### src/rtl/sccb_pkg.sv
// Shared encodings for the SCCB register-access master.
package sccb_pkg;

  typedef enum logic [2:0] {
    StIdle,
    StStart,
    StTxByte,
    StAck,
    StRdByte,
    StMnack,
    StStop,
    StGap
  } sccb_state_e;

  localparam logic [1:0] PH0 = 2'd0;
  localparam logic [1:0] PH1 = 2'd1;
  localparam logic [1:0] PH2 = 2'd2;
  localparam logic [1:0] PH3 = 2'd3;

  // LSB of the slave-ID byte
  localparam logic SCCB_WR = 1'b0;
  localparam logic SCCB_RD = 1'b1;

endpackage

### src/rtl/sccb_bit_timer.sv
// Quarter-bit divider and phase counter; held cleared while run is low.
module sccb_bit_timer #(
  parameter int unsigned QTR = 60
) (
  input  logic       clk,
  input  logic       rst_n,
  input  logic       run,
  output logic [1:0] phase,
  output logic       qtr_end,
  output logic       bit_end
);
  import sccb_pkg::*;

  localparam int unsigned CW = (QTR > 1) ? $clog2(QTR) : 1;

  logic [CW-1:0] r_cnt;
  logic [1:0]    r_phase;

  assign phase   = r_phase;
  assign qtr_end = run && (r_cnt == CW'(QTR - 1));
  assign bit_end = qtr_end && (r_phase == PH3);

  always_ff @(posedge clk or negedge rst_n) begin
    if (!rst_n) begin
      r_cnt   <= '0;
      r_phase <= PH0;
    end else if (!run) begin
      r_cnt   <= '0;
      r_phase <= PH0;
    end else if (qtr_end) begin
      r_cnt   <= '0;
      r_phase <= r_phase + 2'd1;
    end else begin
      r_cnt <= r_cnt + CW'(1);
    end
  end

endmodule

### src/rtl/sccb_master_rw.sv
// SCCB/I2C-style master: 3-phase register writes and 2-phase reads over open-drain SDA/SCL.
module sccb_master_rw
  import sccb_pkg::*;
#(
  parameter int unsigned CLK_FREQ_HZ  = 24_000_000,
  parameter int unsigned SCCB_FREQ_HZ = 100_000,
  parameter logic [6:0]  DEV_ADDR     = 7'h21,
  parameter int unsigned REG_ADDR_W   = 8,
  parameter bit          CHECK_ACK    = 1'b1
) (
  input  logic                  clk,
  input  logic                  rst_n,
  input  logic                  start,
  input  logic                  rw,
  input  logic [REG_ADDR_W-1:0] reg_addr,
  input  logic [7:0]            wdata,
  output logic                  busy,
  output logic                  done,
  output logic                  nack,
  output logic [7:0]            rdata,
  output logic                  scl_o,
  output logic                  sda_oe,
  input  logic                  sda_i
);

  localparam int unsigned QTR = CLK_FREQ_HZ / (4 * SCCB_FREQ_HZ);
  localparam logic [1:0]  NA  = 2'(REG_ADDR_W / 8);

  sccb_state_e r_state, w_state_next;
  logic        r_rw, r_rd_phase, r_nack, r_oe_hold;
  logic [15:0] r_addr;
  logic [7:0]  r_wdata, r_shadow, r_rdata, w_tx_byte;
  logic [2:0]  r_bit;
  logic [1:0]  r_byte, w_phase;
  logic        w_qtr_end, w_bit_end, w_sample, w_final, w_accept;

  sccb_bit_timer #(.QTR(QTR)) u_timer (
    .clk     (clk),
    .rst_n   (rst_n),
    .run     (busy),
    .phase   (w_phase),
    .qtr_end (w_qtr_end),
    .bit_end (w_bit_end)
  );

  assign busy     = (r_state != StIdle);
  assign w_accept = start && !busy;
  assign w_sample = w_qtr_end && (w_phase == PH2);
  // Only the address phase of a read is followed by GAP instead of finishing
  assign w_final  = (r_rw == SCCB_WR) || r_rd_phase || (CHECK_ACK && r_nack);
  assign done     = (r_state == StStop) && w_bit_end && w_final;
  assign nack     = r_nack;
  assign rdata    = r_rdata;

  always_comb begin
    w_tx_byte = r_addr[7:0];
    if (r_rd_phase)                      w_tx_byte = {DEV_ADDR, SCCB_RD};
    else if (r_byte == 2'd0)             w_tx_byte = {DEV_ADDR, SCCB_WR};
    else if (r_byte == NA + 2'd1)        w_tx_byte = r_wdata;
    else if (NA == 2'd2 && r_byte == 2'd1) w_tx_byte = r_addr[15:8];
  end

  always_ff @(posedge clk or negedge rst_n) begin
    if (!rst_n) r_state <= StIdle;
    else        r_state <= w_state_next;
  end

  always_comb begin
    w_state_next = r_state;
    scl_o        = 1'b1;
    sda_oe       = 1'b0;
    unique case (r_state)
      StIdle:   if (start) w_state_next = StStart;
      StStart: begin
        sda_oe = w_phase[1];
        if (w_bit_end) w_state_next = StTxByte;
      end
      StTxByte: begin
        scl_o  = w_phase[1];
        // SDA keeps the previous slot's level through ph0
        sda_oe = (w_phase == PH0) ? r_oe_hold : ~w_tx_byte[~r_bit];
        if (w_bit_end && r_bit == 3'd7) w_state_next = StAck;
      end
      StAck: begin
        scl_o  = w_phase[1];
        sda_oe = (w_phase == PH0) ? r_oe_hold : 1'b0;
        if (w_bit_end) begin
          if (CHECK_ACK && r_nack)            w_state_next = StStop;
          else if (r_rd_phase)                w_state_next = StRdByte;
          else if (r_rw == SCCB_WR ? (r_byte == NA + 2'd1) : (r_byte == NA))
                                              w_state_next = StStop;
          else                                w_state_next = StTxByte;
        end
      end
      StRdByte: begin
        scl_o  = w_phase[1];
        sda_oe = (w_phase == PH0) ? r_oe_hold : 1'b0;
        if (w_bit_end && r_bit == 3'd7) w_state_next = StMnack;
      end
      StMnack: begin
        scl_o  = w_phase[1];
        sda_oe = (w_phase == PH0) ? r_oe_hold : 1'b0;
        if (w_bit_end) w_state_next = StStop;
      end
      StStop: begin
        scl_o  = (w_phase != PH0);
        sda_oe = ~w_phase[1];
        if (w_bit_end) w_state_next = w_final ? StIdle : StGap;
      end
      StGap:    if (w_bit_end) w_state_next = StStart;
      default:  w_state_next = StIdle;
    endcase
  end

  always_ff @(posedge clk or negedge rst_n) begin
    if (!rst_n) begin
      r_rw       <= 1'b0;
      r_addr     <= '0;
      r_wdata    <= '0;
      r_bit      <= '0;
      r_byte     <= '0;
      r_rd_phase <= 1'b0;
      r_nack     <= 1'b0;
      r_oe_hold  <= 1'b0;
      r_shadow   <= '0;
      r_rdata    <= '0;
    end else if (w_accept) begin
      r_rw       <= rw;
      r_addr     <= 16'(reg_addr);
      r_wdata    <= wdata;
      r_bit      <= '0;
      r_byte     <= '0;
      r_rd_phase <= 1'b0;
      r_nack     <= 1'b0;
      r_oe_hold  <= 1'b0;
    end else if (busy) begin
      if (w_sample && r_state == StAck && sda_i)  r_nack   <= 1'b1;
      if (w_sample && r_state == StRdByte)        r_shadow <= {r_shadow[6:0], sda_i};
      if (w_bit_end) begin
        r_oe_hold <= sda_oe;
        // 3-bit counter wraps 7->0 at each byte end
        if (r_state == StTxByte || r_state == StRdByte) r_bit <= r_bit + 3'd1;
        if (r_state == StAck && w_state_next == StTxByte) r_byte <= r_byte + 2'd1;
        if (r_state == StGap) r_rd_phase <= 1'b1;
      end
      if (done && r_rw == SCCB_RD && !r_nack) r_rdata <= r_shadow;
    end
  end

endmodule

### config.mk
export PLATFORM = ihp-sg13g2
export DESIGN_NAME = sccb_master_rw
export DESIGN_NICKNAME = d
export VERILOG_FILES = /design/src/rtl/sccb_pkg.sv /design/src/rtl/sccb_bit_timer.sv /design/src/rtl/sccb_master_rw.sv
export SDC_FILE = /design/constraint.sdc
export NUM_CORES = 1
export LEC_CHECK = 0
export BUFFER_PORTS_ARGS = -buffer_cell sg13g2_buf_2
export CORE_ASPECT_RATIO = 1.4
export CORE_MARGIN = 22
export CORE_UTILIZATION = 33
export DETAILED_ROUTE_END_ITERATION = 16
export GPL_TIMING_DRIVEN = 0
export PLACE_DENSITY = 0.59
export REMOVE_ABC_BUFFERS = 1
export SYNTH_ARGS = -nofsm -noshare
export SYNTH_HDL_FRONTEND = slang
export SYNTH_HIERARCHICAL = 1
export SYNTH_SLANG_ARGS = --single-unit
### constraint.sdc
create_clock -name clk -period 1.9 [get_ports clk]
set_input_delay 0.38 -clock clk [delete_from_list [all_inputs] [get_ports clk]]
set_output_delay 0.38 -clock clk [all_outputs]
set_load 0.01 [all_outputs]
==> results.md <==
- Post-Syn Instances: 250
- First-pass GRT wire length: 12,900 um
- DR vias: 1,887
- Hold Crit Class: reg2reg
- Core area: 0.0140 mm2
- Total clock sinks: 52
- Routed len/inst: 24.9 um
- Worst path bufs/invs: 2
- Final Cycle Share: 90.5%
- Leak: 565 nW
- Post-DP Area: 0.00510 mm2
- Mean Syn Cell Area: 18.7 um2
- Tapcells: 0
- Vias per cell: 5.93
- Seq/Total Area, Yosys: 54.4%
- Max rail drop VDD: 8230 uV
- Layout Skew: 0.00299 ns
- CTS H-tree depth: 3
- Dominant cells by area after synthesis: dfrbpq_1 (54%), mux2_1 (13%), o21ai_1 (3.7%)
- Synth warnings: 4
- Fraction of final layout cells with drive strength greater than 1: 17.9%
- Clock tree buffer depth: 2
- Post-synthesis cell type count: 30
- Ys flop type: dfrbpq_1
- Slew margin rel.: 90.2%
- Die span in x: 145 um
- #FFs+latches synth: 52
- RSZ-0062 raised after global routing: false
- Initial DRT Pass Iterations: 4
- Post-placement setup slack: -0.260 ns
- Outcome: finished, final reports clean
- Critical path capture point type: output pin
- Worst Path Arrival: 1.34 ns
- Initial drt markers: 68
- Ports: 34
- Die H: 185 um
- Max-fanout violation count: 0
- Global placement routability congestion: 0.491
- Inserted Clock Buffers: 9
- Pin count of the biggest net entering global routing: 9
- Final WS setup: 0.180 ns
- Delay-heaviest family, CP: simple AND/OR/NAND/NOR gates
- Crit-path max cell delay: 0.23 ns
- Max Clock Freq: 0.582 GHz
- Initial antenna violation count: 0
- Worst-margin pin slew: 0.247 ns
- Area leader, netlist: dfrbpq_1
- Mapped Area: 0.00468 mm2
- DP HPWL: 6100 um
- Routed Antenna Nets: 0
- CP Launch Type: register
- Final nets: 337
- I/O Buffers: 33
- CTS clk-pin slew, worst paths: 0.03 ns
- Final wirelength: 7900 um
- Clk root buf: buf_8
- Initial Utilization: 33.4%
- WP data required: 1.52 ns
- Final setup violating endpoints: 0
- PD cells: 384 mW/mm2
- Final Critical Period: 1.72 ns
- Die area: 0.0268 mm2
- Final Cell Area: 0.00542 mm2
- Later-pin clock latency in the skew report: 0.17 ns
- GRT overflow: 0
- # diodes: 0
- CTS tree: built
- Crit path cell chain: nand2_1 > nor3_2 > and4_2 > buf_4 > nand3_1 > nor2b_1 > buf_2
- Critical-path top delay cell: dfrbpq_1
- Post-CTS Hold Fix Bufs: 0
- Slew Viols, Final: 0
- All-layer global routing usage: 4.29%
- DRC Markers: 0
- Kind of critical path: reg2out
- Synth-to-layout area growth: 15.7%
- Synth top area share: 54.4%
- Max-cap violation count: 0
- Num rows: 37
- Vias in the first global route: 2,011
- Crit path max fanout: 8
- Final Hold Fails: 0
-- through the flow --
stage | setup TNS, ns | hold WS, ns | utilization [%] | total power (W) | instances
3_3_place_gp | -1.43 | 0.293 | 35.0 | 0.00147 | 274
4_1_cts | 0 | 0.310 | 38.3 | 0.00210 | 313
2_1_floorplan | 0 | 0.279 | - | 0.00145 | 241
6_report | 0 | 0.311 | 38.6 | 0.00208 | 318
3_5_place_dp | -2.02 | 0.299 | 36.3 | 0.00148 | 299
5_1_grt | 0 | 0.321 | 38.6 | 0.00213 | 318
-- registers in the layout (all words and copies together), names as in the netlist --
register / cells
r_shadow: 8
r_state: 3
nack: 1
r_bit: 3
r_addr: 8
r_oe_hold: 1
r_byte: 2
r_rw: 1
u_timer/phase: 2
r_rd_phase: 1
rdata: 8
r_wdata: 8
u_timer/r_cnt: 6
-- timing repair --
item / in CTS / in global routing
setup endpoints to repair: 10 / 2
cloned: 0 / 0
setup buffers: 1 / 5
gates resized for setup: 8 / 2
pin swaps: 2 / 2
-- cells in the mapped netlist (2+ instances only) --
cell and number:
o21ai_1 19, or2_1 5, xnor2_1 4, nor3_2 2, inv_1 15, nand2b_1 5
nor2b_1 4, dfrbpq_1 52, and3_1 2, a221oi_1 9, buf_2 2, nand4_1 5
a21oi_1 10, nor3_1 4, mux2_1 34, nand3_1 5, nand2_1 18, xor2_1 3
nand3b_1 5, nor2_1 21, buf_1 7, and2_1 11
-- worst paths after layout --
kind	start	to	slack, ns	depth (start not counted)
hold / removal	r_addr[1]	r_addr[1]	0.31	2
min in group asynchronous	rst_n	u_timer/r_cnt[2]	0.55	2
hold reg to reg	r_addr[1]	r_addr[1]	0.31	2
setup reg to reg	u_timer/r_cnt[0]	rdata[3]	0.26	9
setup / recovery	u_timer/r_cnt[0]	done	0.18	7
max in group asynchronous	rst_n	r_wdata[0]	0.71	4
-- area by class of cell --
| class | instances | area (um2) |
|---|---|---|
| clock inverters | 4 | 21.8 |
| repair buffers | 64 | 557 |
| inverters | 15 | 81.6 |
| clock buffers | 9 | 212 |
| multi-input cells | 174 | 2000 |
| fillers | 881 | 8610 |
| flip-flops and latches | 52 | 2550 |
-- worst reg2reg max path: cells and delay by family, from the launching register on --
kind	cells	stage delay [ns]
simple gates	5	0.79
flops	1	0.23
buf+inv	3	0.36
mux	1	0.16
-- per-layer routing --
metal	global-route usage, %	wire, um
Metal5	0	28
Metal4	0	130
Metal3	6.25	3230
Metal2	11.6	4520
-- kinds of logic (layout without fill, tap and decap cells) --
kind of cell	after synthesis	count (layout)	synth area share, %
AO/OA/AOI/OAI	40	40	8.91
XOR/XNOR	7	7	2.17
multiplexers	34	34	13.2
AND/OR/NAND/NOR	93	93	18.2
buffers and inverters	24	92	3.21
flip-flops	52	52	54.4
-- cell usage in the layout (no fill, tap or decap), types with 4 or more instances in the layout --
cell / Yosys / layout
nand4_1: 5 / 5
a21oi_1: 10 / 10
nand2b_1: 5 / 5
dfrbpq_1: 52 / 52
xnor2_1: 4 / 4
nand3_1: 5 / 5
a221oi_1: 9 / 9
buf_8: 0 / 10
and2_1: 11 / 11
buf_1: 7 / 24
mux2_1: 34 / 34
nand3b_1: 5 / 5
nor2_1: 21 / 21
buf_2: 2 / 38
o21ai_1: 19 / 19
inv_1: 15 / 19
nand2_1: 18 / 18
or2_1: 5 / 5
-- report_power, final --
group          switching (W)  internal (W)  total [W]
clock network       0.000265      0.000355   0.000620
registers                  0       0.00143    0.00143
logic              0.0000187     0.0000127  0.0000314
(Power assumes the default switching activity.)
